`src/rtl/median_pkg.sv`:
```
// Shared types and defaults for the 3x3 median window controller.
package median_pkg;

    typedef enum logic [1:0] {
        IDLE,
        ACCEPT,
        DRAIN,
        DONE
    } state_e;

    localparam int unsigned DEFAULT_DATA_W = 8;

endpackage

```
`src/rtl/median_res_fifo.sv`:
```
// Result FIFO for median values; read data is forced to zero while empty.
module median_res_fifo #(
    parameter int unsigned DEPTH = 2,
    parameter int unsigned WIDTH = 8
) (
    input  logic             i_clk,
    input  logic             i_rst,
    input  logic             i_wr_en,
    input  logic [WIDTH-1:0] i_wr_data,
    input  logic             i_rd_en,
    output logic [WIDTH-1:0] o_rd_data,
    output logic             o_full,
    output logic             o_empty
);

    localparam int unsigned PTR_W = (DEPTH > 1) ? $clog2(DEPTH) : 1;
    localparam int unsigned CNT_W = $clog2(DEPTH + 1);
    localparam logic [PTR_W-1:0] PTR_LAST = PTR_W'(DEPTH - 1);

    logic [WIDTH-1:0] r_mem [DEPTH];
    logic [PTR_W-1:0] r_wr_ptr;
    logic [PTR_W-1:0] r_rd_ptr;
    logic [CNT_W-1:0] r_count;
    logic             w_wr;
    logic             w_rd;

    assign o_full    = (r_count == CNT_W'(DEPTH));
    assign o_empty   = (r_count == '0);
    assign w_wr      = i_wr_en && !o_full;
    assign w_rd      = i_rd_en && !o_empty;
    assign o_rd_data = o_empty ? '0 : r_mem[r_rd_ptr];

    always_ff @(posedge i_clk) begin
        if (i_rst) begin
            r_wr_ptr <= '0;
            r_rd_ptr <= '0;
            r_count  <= '0;
        end else begin
            if (w_wr) begin
                r_wr_ptr <= (r_wr_ptr == PTR_LAST) ? '0 : r_wr_ptr + PTR_W'(1);
            end
            if (w_rd) begin
                r_rd_ptr <= (r_rd_ptr == PTR_LAST) ? '0 : r_rd_ptr + PTR_W'(1);
            end
            case ({w_wr, w_rd})
                2'b10:   r_count <= r_count + CNT_W'(1);
                2'b01:   r_count <= r_count - CNT_W'(1);
                default: r_count <= r_count;
            endcase
        end
    end

    always_ff @(posedge i_clk) begin
        if (w_wr) begin
            r_mem[r_wr_ptr] <= i_wr_data;
        end
    end

endmodule

```
`src/rtl/median_window_ctrl.sv`:
```
// Streams a raster frame through two line buffers, presents 3x3 windows to an external
// median datapath and returns its results through a credit-protected FIFO.
module median_window_ctrl
    import median_pkg::*;
#(
    parameter int unsigned DATA_W   = DEFAULT_DATA_W,
    parameter int unsigned IMG_W    = 8,
    parameter int unsigned IMG_H    = 8,
    parameter int unsigned PIPE_LAT = 0
) (
    input  logic              clk,
    input  logic              rst,
    input  logic              start,
    input  logic [DATA_W-1:0] pix_in,
    input  logic              pix_valid,
    output logic              pix_ready,
    output logic [DATA_W-1:0] win_a,
    output logic [DATA_W-1:0] win_b,
    output logic [DATA_W-1:0] win_c,
    output logic [DATA_W-1:0] win_d,
    output logic [DATA_W-1:0] win_e,
    output logic [DATA_W-1:0] win_f,
    output logic [DATA_W-1:0] win_g,
    output logic [DATA_W-1:0] win_h,
    output logic [DATA_W-1:0] win_i,
    output logic              win_valid,
    input  logic [DATA_W-1:0] med_in,
    output logic [DATA_W-1:0] med_out,
    output logic              med_valid,
    input  logic              med_ready,
    output logic              busy,
    output logic              frame_done
);

    localparam int unsigned DEPTH = PIPE_LAT + 2;
    localparam int unsigned COL_W = $clog2(IMG_W);
    localparam int unsigned ROW_W = $clog2(IMG_H);
    localparam int unsigned CRD_W = $clog2(DEPTH + 1);
    localparam logic [COL_W-1:0] COL_LAST = COL_W'(IMG_W - 1);
    localparam logic [ROW_W-1:0] ROW_LAST = ROW_W'(IMG_H - 1);
    localparam logic [CRD_W-1:0] CRD_INIT = CRD_W'(DEPTH);

    state_e            r_state;
    state_e            w_state_next;
    logic [COL_W-1:0]  r_col;
    logic [ROW_W-1:0]  r_row;
    logic [CRD_W-1:0]  r_credit;
    logic [CRD_W-1:0]  w_credit_next;
    logic [DATA_W-1:0] r_lb0 [IMG_W];
    logic [DATA_W-1:0] r_lb1 [IMG_W];
    logic [DATA_W-1:0] r_top1, r_top2, r_mid1, r_mid2, r_bot1, r_bot2;
    logic [DATA_W-1:0] r_win [9];
    logic              r_win_valid;
    logic [DATA_W-1:0] w_top;
    logic [DATA_W-1:0] w_mid;
    logic              w_in_xfer;
    logic              w_out_xfer;
    logic              w_complete;
    logic              w_last_pix;
    logic              w_capture;
    logic              w_inflight;
    logic              w_fifo_full;
    logic              w_fifo_empty;

    assign pix_ready  = (r_state == ACCEPT) && (r_credit != '0);
    assign w_in_xfer  = pix_valid && pix_ready;
    assign w_out_xfer = med_valid && med_ready;
    assign w_complete = w_in_xfer && (r_row >= ROW_W'(2)) && (r_col >= COL_W'(2));
    assign w_last_pix = w_in_xfer && (r_row == ROW_LAST) && (r_col == COL_LAST);
    // lb1 holds row r-2 and lb0 row r-1 at the current column
    assign w_top      = r_lb1[r_col];
    assign w_mid      = r_lb0[r_col];

    always_ff @(posedge clk) begin
        if (rst) begin
            r_state <= IDLE;
        end else begin
            r_state <= w_state_next;
        end
    end

    always_comb begin
        w_state_next = r_state;
        unique case (r_state)
            IDLE:    if (start) w_state_next = ACCEPT;
            ACCEPT:  if (w_last_pix) w_state_next = DRAIN;
            DRAIN:   if (!w_inflight && w_fifo_empty) w_state_next = DONE;
            DONE:    w_state_next = IDLE;
            default: w_state_next = IDLE;
        endcase
    end

    // Credit = free FIFO slots minus windows still in the datapath
    always_comb begin
        w_credit_next = r_credit;
        if (w_complete && !w_out_xfer) begin
            w_credit_next = r_credit - CRD_W'(1);
        end else if (!w_complete && w_out_xfer) begin
            w_credit_next = r_credit + CRD_W'(1);
        end
    end

    always_ff @(posedge clk) begin
        if (rst) begin
            r_col       <= '0;
            r_row       <= '0;
            r_credit    <= CRD_INIT;
            r_win_valid <= 1'b0;
            for (int k = 0; k < 9; k++) begin
                r_win[k] <= '0;
            end
        end else begin
            r_credit    <= w_credit_next;
            r_win_valid <= w_complete;
            if (r_state == IDLE) begin
                r_col <= '0;
                r_row <= '0;
            end else if (w_in_xfer) begin
                if (r_col == COL_LAST) begin
                    r_col <= '0;
                    r_row <= (r_row == ROW_LAST) ? '0 : r_row + ROW_W'(1);
                end else begin
                    r_col <= r_col + COL_W'(1);
                end
            end
            if (w_complete) begin
                r_win[0] <= r_top2;
                r_win[1] <= r_top1;
                r_win[2] <= w_top;
                r_win[3] <= r_mid2;
                r_win[4] <= r_mid1;
                r_win[5] <= w_mid;
                r_win[6] <= r_bot2;
                r_win[7] <= r_bot1;
                r_win[8] <= pix_in;
            end
        end
    end

    always_ff @(posedge clk) begin
        if (w_in_xfer) begin
            r_lb1[r_col] <= w_mid;
            r_lb0[r_col] <= pix_in;
            r_top2       <= r_top1;
            r_top1       <= w_top;
            r_mid2       <= r_mid1;
            r_mid1       <= w_mid;
            r_bot2       <= r_bot1;
            r_bot1       <= pix_in;
        end
    end

    generate
        if (PIPE_LAT == 0) begin : g_no_pipe
            assign w_capture  = r_win_valid;
            assign w_inflight = r_win_valid;
        end else begin : g_pipe
            logic [PIPE_LAT-1:0] r_vpipe;
            always_ff @(posedge clk) begin
                if (rst) begin
                    r_vpipe <= '0;
                end else begin
                    r_vpipe <= (r_vpipe << 1) | PIPE_LAT'(r_win_valid);
                end
            end
            assign w_capture  = r_vpipe[PIPE_LAT-1];
            assign w_inflight = r_win_valid || (r_vpipe != '0);
        end
    endgenerate

    median_res_fifo #(
        .DEPTH (DEPTH),
        .WIDTH (DATA_W)
    ) u_res_fifo (
        .i_clk     (clk),
        .i_rst     (rst),
        .i_wr_en   (w_capture),
        .i_wr_data (med_in),
        .i_rd_en   (med_ready),
        .o_rd_data (med_out),
        .o_full    (w_fifo_full),
        .o_empty   (w_fifo_empty)
    );

    // Credits make a capture into a full FIFO impossible
    a_no_overflow: assert property (@(posedge clk) disable iff (rst) w_capture |-> !w_fifo_full);

    assign med_valid  = !w_fifo_empty;
    assign win_a      = r_win[0];
    assign win_b      = r_win[1];
    assign win_c      = r_win[2];
    assign win_d      = r_win[3];
    assign win_e      = r_win[4];
    assign win_f      = r_win[5];
    assign win_g      = r_win[6];
    assign win_h      = r_win[7];
    assign win_i      = r_win[8];
    assign win_valid  = r_win_valid;
    assign busy       = (r_state == ACCEPT) || (r_state == DRAIN);
    assign frame_done = (r_state == DONE);

endmodule

```
`config.mk`:
```
export PLATFORM = asap7
export DESIGN_NAME = median_window_ctrl
export DESIGN_NICKNAME = d
export VERILOG_FILES = /design/src/rtl/median_pkg.sv /design/src/rtl/median_res_fifo.sv /design/src/rtl/median_window_ctrl.sv
export SDC_FILE = /design/constraint.sdc
export NUM_CORES = 1
export LEC_CHECK = 0
export BUFFER_PORTS_ARGS = -buffer_cell BUFx2_ASAP7_75t_R
export CORE_ASPECT_RATIO = 1.25
export CORE_UTILIZATION = 60
export CORNER = BC
export DETAILED_ROUTE_END_ITERATION = 12
export PLACE_DENSITY = 0.81
export SLEW_MARGIN = 25
export SYNTH_ARGS = -nofsm -noshare
export SYNTH_HDL_FRONTEND = slang
export SYNTH_SLANG_ARGS = --single-unit
```
`constraint.sdc`:
```
# times in ps, capacitances in fF
create_clock -name clk -period 240 [get_ports clk]
set_input_delay 48 -clock clk [delete_from_list [all_inputs] [get_ports clk]]
set_output_delay 48 -clock clk [all_outputs]
set_load 3 [all_outputs]
```
==> results.toml, run 1 <==
[outcome]
status = "completed"

[global_route]
grt_pass1_vias = 11200
gr-total-overflow = 0
grt_usage_pct = 11.3
grt_max_degree = 71
grt_pass1_wl_mm = 5.78

[drt]
first_pass_iters = 4
wl_m3_mm = 1.94
vias_per_cell = 7.68
wl_m2_mm = 1.34
remaining_drc_errors = 0
wl_m4_um = 336
ant_nets = 0
wl_mm = 3.73
highest_layer = "M5"
wl_per_cell_um = 2.32
vias = 12300
dr.first_iter.drc_count = 302

[cells_and_area]
n_fill_cell = 1448
area_delta_synth_final_pct = 11.2
drive_gt1_share_pct = 38.3
final_util_pct = 67.7
design_area_um2 = 207
nets = 1463
n_antenna_cell = 0

[timing]
slew_headroom_pct = 64.5
tightest_slew_ps = 114
hold_violations = 0
finalCriticalPeriod_ps = 237
fin_skew_ps = 6.47
whs_ps = 5.78
fmax_ghz = 4.21
rsz0062_at_grt = "true"
fin_crit_sh_pct = 98.9
setup_violations = 0
maxSlewViolCount = 0
fin_ws_ps = 2.70

[logic_synthesis]
async_flop_share_pct = 0
yosysMostFrequentCell = "DFFHQNx1"
synth.top_cell.area_share_pct = 44.4
yosysWarnings = 1
synth_ff_type = "DFFHQNx1"
synth-xor-area-share_pct = 0.173
synth.avg_cell_area_um2 = 0.141
synth-seq-area-share_pct = 44.4
synth_area_leader_cell = "DFFHQNx1"
synth_cell_types = 32
syn_inst = 1316
synth_fp_nets = 1337
yosys_register_bits = 283
synth_comb_area_leader = "compound AO/OA/AOI/OAI gates"
synth_common_cells = "DFFHQNx1, INVx1, NAND2x1, OA21x2, AO31x2"
synthSimpleGateAreaFrac_pct = 14.2
syn_area_um2 = 186
synth_compound_area_share_pct = 31.6
synthAdderAreaFrac_pct = 0
synth_area_leaders = "DFFHQNx1, AO31x2, OA21x2, NAND2x1, OA211x2"

[placed_design]
placed_cell_area_um2 = 195
place_ws_ps = 26.2
dpl.hpwl_mm = 2.59
place_congestion = 0.593
portBuffers = 105

[min_path]
hp-class = "input port to flip-flop"

[run]
drv_cap = 0

[worst_setup_path]
endpoint_kind = "primary output"
worstPathArrival_ps = 189
cp_data_required_time_ps = 192
crit_fanout = 9
worstSetupPathType = "flip-flop to primary output"
critPathLaunchType = "flip-flop"

[power]
ir_drop_mv = 9.34
cellLeakagePower_uw = 0.136
power_density_mw_per_mm2 = 19000

[clock_tree]
cts_tree = "done"
cts_buffer_depth = 3
clock_latency_ps = 77
clk_pin_slew_ps = 13
cts-root-buf = "BUFx4"
cts-buffers-inserted = 30
cts_max_level = 1
clock_sinks = 283

[die]
rows = 72
die_h_um = 21.7
die_area_um2 = 385
initial_core_util_pct = 60.8
ios = 106
core_region_area_um2 = 305
dieWidth_um = 17.7
## area by class of cell
type	count	area [um2]	share of cell area, %
tap	144	4.20	2.03
clock inverter	1	0.321	0.155
clock buffer	50	7.42	3.59
timing repair buffer	206	17.8	8.61
inverter	194	8.60	4.16
sequential	283	82.6	40.0
multi-input combinational	727	85.8	41.5
## layer usage
layer	track usage (%)	up-vias
M1	-	4739
M7	0	-
M6	0	0
M5	2.62	0
M2	25.6	6752
M4	1.89	106
M3	24.6	731
## where the power goes
part	internal (uW)	switching, uW	total, uW
clock	767	621	1390
combinational	229	228	456
sequential	1970	113	2080
total	2970	961	3930
## kinds of logic after synthesis
group	after synthesis
compound gates	427
buf+inv	306
simple gates	298
flops	283
xor+xnor	2
## registers in the layout (all words and copies together) (netlist names), 2 cells and up, named ones only
register and cells:
r_mid1 8, r_lb1 64, r_lb0 64, r_credit 2, r_bot1 8, r_top2 8
r_top1 8, u_res_fifo.r_mem 16, u_res_fifo.r_count 2, r_win 72, r_state 2, r_col 3
r_bot2 8, r_mid2 8, r_row 3
## worst max-delay path, stage by stage (launching register included)
cell and delay, ps:
DFFHQNx1 41, AND2x4 19, INVx5 7, OA211x2 29
BUFx6f 14
## path summary, 6_finish.rpt
check	startpoint	endpoint	slack, ps	depth (start not counted)
max	u_res_fifo.r_count[0]$_SDFFE_PP0P_	med_out[7]	3	4
min reg2reg	r_bot2[2]$_DFFE_PP_	r_win[0][50]$_SDFFCE_PN0P_	35	1
min	med_ready	u_res_fifo.r_count[1]$_SDFFE_PP0P_	6	4
max reg2reg	flip-flop	r_mid1[2]$_DFFE_PP_	6	5
## cells in the final DEF (no fill, tap or decap), types with 3 or more instances in the layout
cell,count
BUFx3,60
OAI22x1,48
INVx1,189
AND3x1,44
OA211x2,73
BUFx6f,21
OA21x2,91
BUFx4f,8
OR4x1,7
INVx2,4
AND5x1,3
NAND2x1,99
DFFHQNx1,280
AO32x1,16
OR3x1,71
AO31x2,81
AO21x1,42
BUFx4,3
BUFx12,3
AO22x1,9
BUFx2,132
NOR2x1,26
BUFx8,28
AOI21x1,61
AND2x2,38
## metrics by stage
stage / std cells / total power [uW] / TNS, ps
floorplan: 1316 / 2510 / 0
global placement: 1512 / 2580 / 0
detailed placement: 1512 / 2580 / 0
CTS: 1600 / 3930 / 0
global route: 1605 / 4010 / -21.0
finish: 1605 / 3930 / 0
## repair_timing
action / in CTS / in global routing
endpoints found under the hold margin: 29 / 0
cloned: 0 / 1
setup endpoints to repair: 10 / 9
resized for setup: 11 / 16
pin swaps: 2 / 11
hold buffers: 27 / 0
setup buffers: 10 / 4
No activity file was read; power rests on OpenSTA's default activity.
==> inputs of run 2 (changes only) <==
--- a/config.mk
+++ b/config.mk
@@ -7,11 +7,11 @@
 export LEC_CHECK = 0
 export BUFFER_PORTS_ARGS = -buffer_cell BUFx2_ASAP7_75t_R
 export CORE_ASPECT_RATIO = 1.25
-export CORE_UTILIZATION = 60
+export CORE_UTILIZATION = 45
 export CORNER = BC
 export DETAILED_ROUTE_END_ITERATION = 12
-export PLACE_DENSITY = 0.81
-export SLEW_MARGIN = 25
+export SKIP_LAST_GASP = 1
+export SLEW_MARGIN = 15
 export SYNTH_ARGS = -nofsm -noshare
 export SYNTH_HDL_FRONTEND = slang
 export SYNTH_SLANG_ARGS = --single-unit
==> run 2 against run 1 <==
Sequential share of layout area rose by 0.54 points. Clock-buffer cell count fell by 25. Critical path depth did not move. Core utilization fell by 17 points. Setup slack improved by 4.7 ps. Cell area fell by 1.3%. Non-clock buffer count fell by 17. Die area rose by 30%.
==> results.toml, run 2 (same netlist as run 1, synthesis figures left out) <==
[cells_and_area]
nets = 1432
layout_common_cells = "DFFHQNx1, INVx1, BUFx2"
final_common_cell = "DFFHQNx1"
top_register = "r_win"
biggestRegsByFlops = "r_win (72), r_lb0 (64), r_lb1 (64)"
drive_gt1_share_pct = 36.6
area_delta_synth_final_pct = 9.76
largest_reg_flops = 72
n_antenna_cell = 0

[placed_design]
dpl.hpwl_mm = 2.66
portBuffers = 105
place_ws_ps = 25.3
place_congestion = 0.555

[timing]
tightest_slew_ps = 109
finalCriticalPeriod_ps = 233
hold_violations = 0
maxSlewViolCount = 0
rsz0062_at_grt = "false"
setup_violations = 0
fmax_ghz = 4.30
fin_skew_ps = 6.54
slew_headroom_pct = 65.8
fin_crit_sh_pct = 96.9
fin_ws_ps = 7.45
whs_ps = 5.13
setup_tns_ps = 0

[die]
core_region_area_um2 = 407
die_area_um2 = 499
ios = 106
initial_core_util_pct = 45.7
dieWidth_um = 20.2
die_h_um = 24.7
rows = 83

[worst_setup_path]
worstSetupPathType = "flip-flop to primary output"
crit_fanout = 12
r2r_end = "r_win[0][63]$_SDFFCE_PN0P_"
reg2reg_depth = 6
crit_path_max_incr_delay_ps = 41
crit_slowest_cell = "DFFHQNx1"
endpoint_kind = "primary output"
path_cells = "AND2x4 > INVx3 > OA211x2 > BUFx2"
worstPathArrival_ps = 185
rrSetupSlack_ps = 22
critPathLaunchType = "flip-flop"
cp_data_required_time_ps = 192
rr_startpoint = "r_credit[1]$_SDFFE_PP1P_"

[power]
cellLeakagePower_uw = 0.134
p_int_uw = 2890
power_density_mw_per_mm2 = 18900
clockPowerShare_pct = 34.4
power.share.sequential_pct = 53.9
ir_drop_mv = 9.12
p_sw_uw = 971
combPwrFrac_pct = 11.7
p_total_uw = 3860
swShare_pct = 25.2

[drt]
dr.first_iter.drc_count = 201
wl_mm = 3.82
vias_per_cell = 7.40
first_pass_iters = 4
ant_nets = 0
remaining_drc_errors = 0
vias = 11700
wl_per_cell_um = 2.41

[min_path]
min_from = "med_ready"
hp-class = "input port to flip-flop"
worstHoldEndpoint = "u_res_fifo.r_count[1]$_SDFFE_PP0P_"
min_path_cells = 3

[global_route]
grt_pass1_wl_mm = 5.83
gr-total-overflow = 0
grt_max_degree = 65
grt_usage_pct = 9.06
grt_pass1_vias = 10700

[clock_tree]
clock_latency_ps = 65
cts-root-buf = "BUFx8"
clk_pin_slew_ps = 13
cts-buffers-inserted = 16
cts_buffer_depth = 3
cts_max_level = 1
clock_sinks = 283
cts_tree = "done"

[outcome]
status = "completed"

[run]
drv_cap = 0
run 2: changes by cell type in the layout (fill, tap and decap cells not counted), moves of 2 or more:
cell	delta
BUFx2	-13
BUFx8	-25
BUFx6f	-6
BUFx4f	-7
INVx3	+2
BUFx4	-3
BUFx16f	+14
run 2: what timing repair did:
action / in CTS / in global routing
pin swaps: 0 / 1
endpoints found under the hold margin: 18 / 0
setup buffers: 5 / 3
resized for setup: 6 / 1
hold buffers: 9 / 0
endpoints found under the setup margin: 9 / 9
run 2: worst max-delay path, delay by kind of cell, from the launching register on:
family                 cells  cell delay [ps]
flip-flops                 1               41
buffers and inverters      2               28
AND/OR/NAND/NOR            1               19
AO/OA/AOI/OAI              1               28
run 2: per-stage QoR:
step | area [um2] | util [%] | cells
6_report | 204 | 50.2 | 1586
5_1_grt | 204 | 50.2 | 1586
4_1_cts | 204 | 50.1 | 1583
3_5_place_dp | 196 | 48.2 | 1542
3_3_place_gp | 196 | 48.2 | 1542
2_1_floorplan | 186 | - | 1316
run 2: power groups by stage:
stage               Combinational (uW)  Sequential, uW  Clock [uW]
floorplan                          388            2130           0
global placement                   446            2140           0
detailed placement                 449            2140           0
CTS                                455            2080        1340
global route                       473            2090        1390
finish                             453            2080        1330
run 2: layout make-up:
class,instances,area [um2]
fillers,2021,203
multi-input cells,727,85.8
flip-flops and latches,283,82.6
repair buffers,189,15.7
inverters,194,8.57
clock buffers,25,5.96
well taps,166,4.84
clock inverters,2,0.481
run 2: worst max-delay path by stage:
| stage | from | to | slack [ps] | cells after the start |
|---|---|---|---|---|
| 3_5_place_dp | pix_valid | r_win[0][56]$_SDFFCE_PN0P_ | 25 | 6 |
| 4_1_cts | flip-flop | med_out[6] | 0.4 | 3 |
| 6_report | u_res_fifo.r_count[1]$_SDFFE_PP0P_ | med_out[1] | 7 | 4 |
| 3_3_place_gp | pix_valid | r_win[0][63]$_SDFFCE_PN0P_ | 28 | 6 |
| 5_1_grt | u_res_fifo.r_count[1]$_SDFFE_PP0P_ | med_out[1] | 1 | 4 |
| 2_1_floorplan | r_credit[1]$_SDFFE_PP1P_ | r_lb1[0][0]$_DFFE_PP_ | 46 | 6 |
run 2: metal layers:
metal	GRT usage, %	routed length (um)
M7	0	0
M6	0	0
M5	1.76	83
M4	1.30	196
M3	19.5	1930
M2	21.2	1600
==> inputs of run 3 (changes only) <==
--- a/config.mk
+++ b/config.mk
@@ -7,8 +7,9 @@
 export LEC_CHECK = 0
 export BUFFER_PORTS_ARGS = -buffer_cell BUFx2_ASAP7_75t_R
 export CORE_ASPECT_RATIO = 1.25
-export CORE_UTILIZATION = 45
+export CORE_UTILIZATION = 25
 export CORNER = BC
+export CTS_BUF_LIST = BUFx8_ASAP7_75t_R
 export DETAILED_ROUTE_END_ITERATION = 12
 export SKIP_LAST_GASP = 1
 export SLEW_MARGIN = 15
==> run 3 against run 2 <==
Power is 2.3% higher. Largest power group unchanged. Critical endpoint is now pix_ready. Hold slack better by 0.99 ps. Global-route usage is 3.1 points lower.
==> results.toml, run 3 (same netlist as run 1, synthesis figures left out) <==
[outcome]
status = "completed"

[die]
die_h_um = 32.5
initial_core_util_pct = 25.2
ios = 106
rows = 112
dieWidth_um = 26.4
core_region_area_um2 = 736
die_area_um2 = 857

[worst_setup_path]
path_buf_inv = 2
worstPathArrival_ps = 183
crit_slowest_cell = "DFFHQNx1"
crit_family = "simple AND/OR/NAND/NOR gates"
endpoint_kind = "primary output"
worstSetupPathType = "flip-flop to primary output"
path_cells = "AND2x2 > OR3x1 > INVx2 > BUFx2"
crit_fanout = 5
crit_path_max_incr_delay_ps = 38
critPathLaunchType = "flip-flop"
cp_data_required_time_ps = 192
rrSetupSlack_ps = 13

[timing]
setup_tns_ps = 0
setup_violations = 0
fmax_ghz = 4.33
hold_violations = 0
finalCriticalPeriod_ps = 231
slew_headroom_pct = 66.4
tightest_slew_ps = 108
fin_crit_sh_pct = 96.1
rsz0062_at_grt = "false"
fin_skew_ps = 4.94
maxSlewViolCount = 0

[drt]
wl_per_cell_um = 2.59
dr.first_iter.drc_count = 215
vias = 12000
ant_nets = 0
wl_mm = 4.32
vias_per_cell = 7.19
remaining_drc_errors = 0
first_pass_iters = 4

[cells_and_area]
stdcell_count = 1668
n_fill_cell = 3113
biggestRegsByFlops = "r_win (72), r_lb0 (64), r_lb1 (64)"
drive_gt1_share_pct = 37.0
top_register = "r_win"
final_common_cell = "DFFHQNx1"
n_antenna_cell = 0
largest_reg_flops = 72
seq_area_um2 = 82.6
layout_common_cells = "DFFHQNx1, INVx1, BUFx2"
nets = 1446
area_delta_synth_final_pct = 11.6
multi_input_area_um2 = 85.8

[global_route]
grt_pass1_vias = 11100
grt_max_degree = 52
gr-total-overflow = 0
grt_usage_pct = 5.99
grt_pass1_wl_mm = 6.47

[clock_tree]
cts-buffers-inserted = 30
cts-root-buf = "BUFx8"
clock_latency_ps = 66
cts_max_level = 1
clock_sinks = 283
cts_buffer_depth = 3
cts_tree = "done"
clk_pin_slew_ps = 13

[placed_design]
portBuffers = 105
dpl.cell_count = 1602
place_congestion = 0.549
dpl.hpwl_mm = 3.07

[power]
cellLeakagePower_uw = 0.135
ir_drop_mv = 4.76
power_density_mw_per_mm2 = 19000

[min_path]
hp-class = "input port to flip-flop"

[run]
drv_cap = 0
-- run 3: cell types whose count changed in the layout (fill, tap and decap cells not counted), sizes merged --
cell / previous run / this run
BUF: 214 / 230
INV: 195 / 203
-- run 3: metrics by stage --
step / power, uW / instance area, um2 / setup WS, ps / util (%) / hold WS [ps]
3_5_place_dp: 2590 / 198 / 21.3 / 26.9 / 35.5
4_1_cts: 3970 / 207 / 0.758 / 28.1 / 0.0443
6_report: 3950 / 207 / 9.27 / 28.2 / 6.12
5_1_grt: 4040 / 207 / 0.181 / 28.2 / 2.13
3_3_place_gp: 2580 / 198 / 22.5 / 26.9 / 35.3
2_1_floorplan: 2510 / 186 / 46.1 / - / 34.3
-- run 3: cell type report --
type,count,share of cell area [%]
inverter,194,4.14
timing repair buffer,189,7.71
sequential,283,39.8
multi-input combinational,727,41.4
clock inverter,10,0.359
clock buffer,41,3.46
tap,224,3.15
-- run 3: what timing repair did --
| action | CTS | global route |
|---|---|---|
| pin swaps | 1 | 0 |
| hold buffers | 9 | 0 |
| gates resized for setup | 5 | 4 |
| endpoints found under the hold margin | 18 | 0 |
| endpoints found under the setup margin | 10 | 9 |
| setup buffers | 5 | 1 |
-- run 3: worst min-delay path: cells and delay by family --
kind	cells	cell delay (ps)
AOI/OAI and AO/OA	1	7
buffers and inverters	2	27
-- run 3: report_power, final --
group | internal [uW] | switching [uW] | leakage, uW
Sequential | 1970 | 112 | 0.0449
Combinational | 223 | 224 | 0.0835
Clock | 779 | 636 | 0.00651
-- run 3: final timing paths --
path                       startpoint                            endpoint  cells past startpoint
max reg2reg  r_credit[1]$_SDFFE_PP1P_          r_win[0][55]$_SDFFCE_PN0P_                      7
min                               rst  u_res_fifo.r_count[1]$_SDFFE_PP0P_                      3
min reg2reg       r_bot2[0]$_DFFE_PP_          r_win[0][48]$_SDFFCE_PN0P_                      1
max          r_credit[0]$_SDFFE_PP0P_                           pix_ready                      4
-- run 3: metal layers --
| metal | up-vias | routed length, um | GRT usage [%] |
|---|---|---|---|
| M7 | - | 0 | 0 |
| M6 | 0 | 0 | 0 |
| M2 | 6637 | 1630 | 12.8 |
| M3 | 537 | 2220 | 13.1 |
| M1 | 4705 | - | - |
| M5 | 2 | 131 | 1.52 |
| M4 | 111 | 331 | 1.45 |
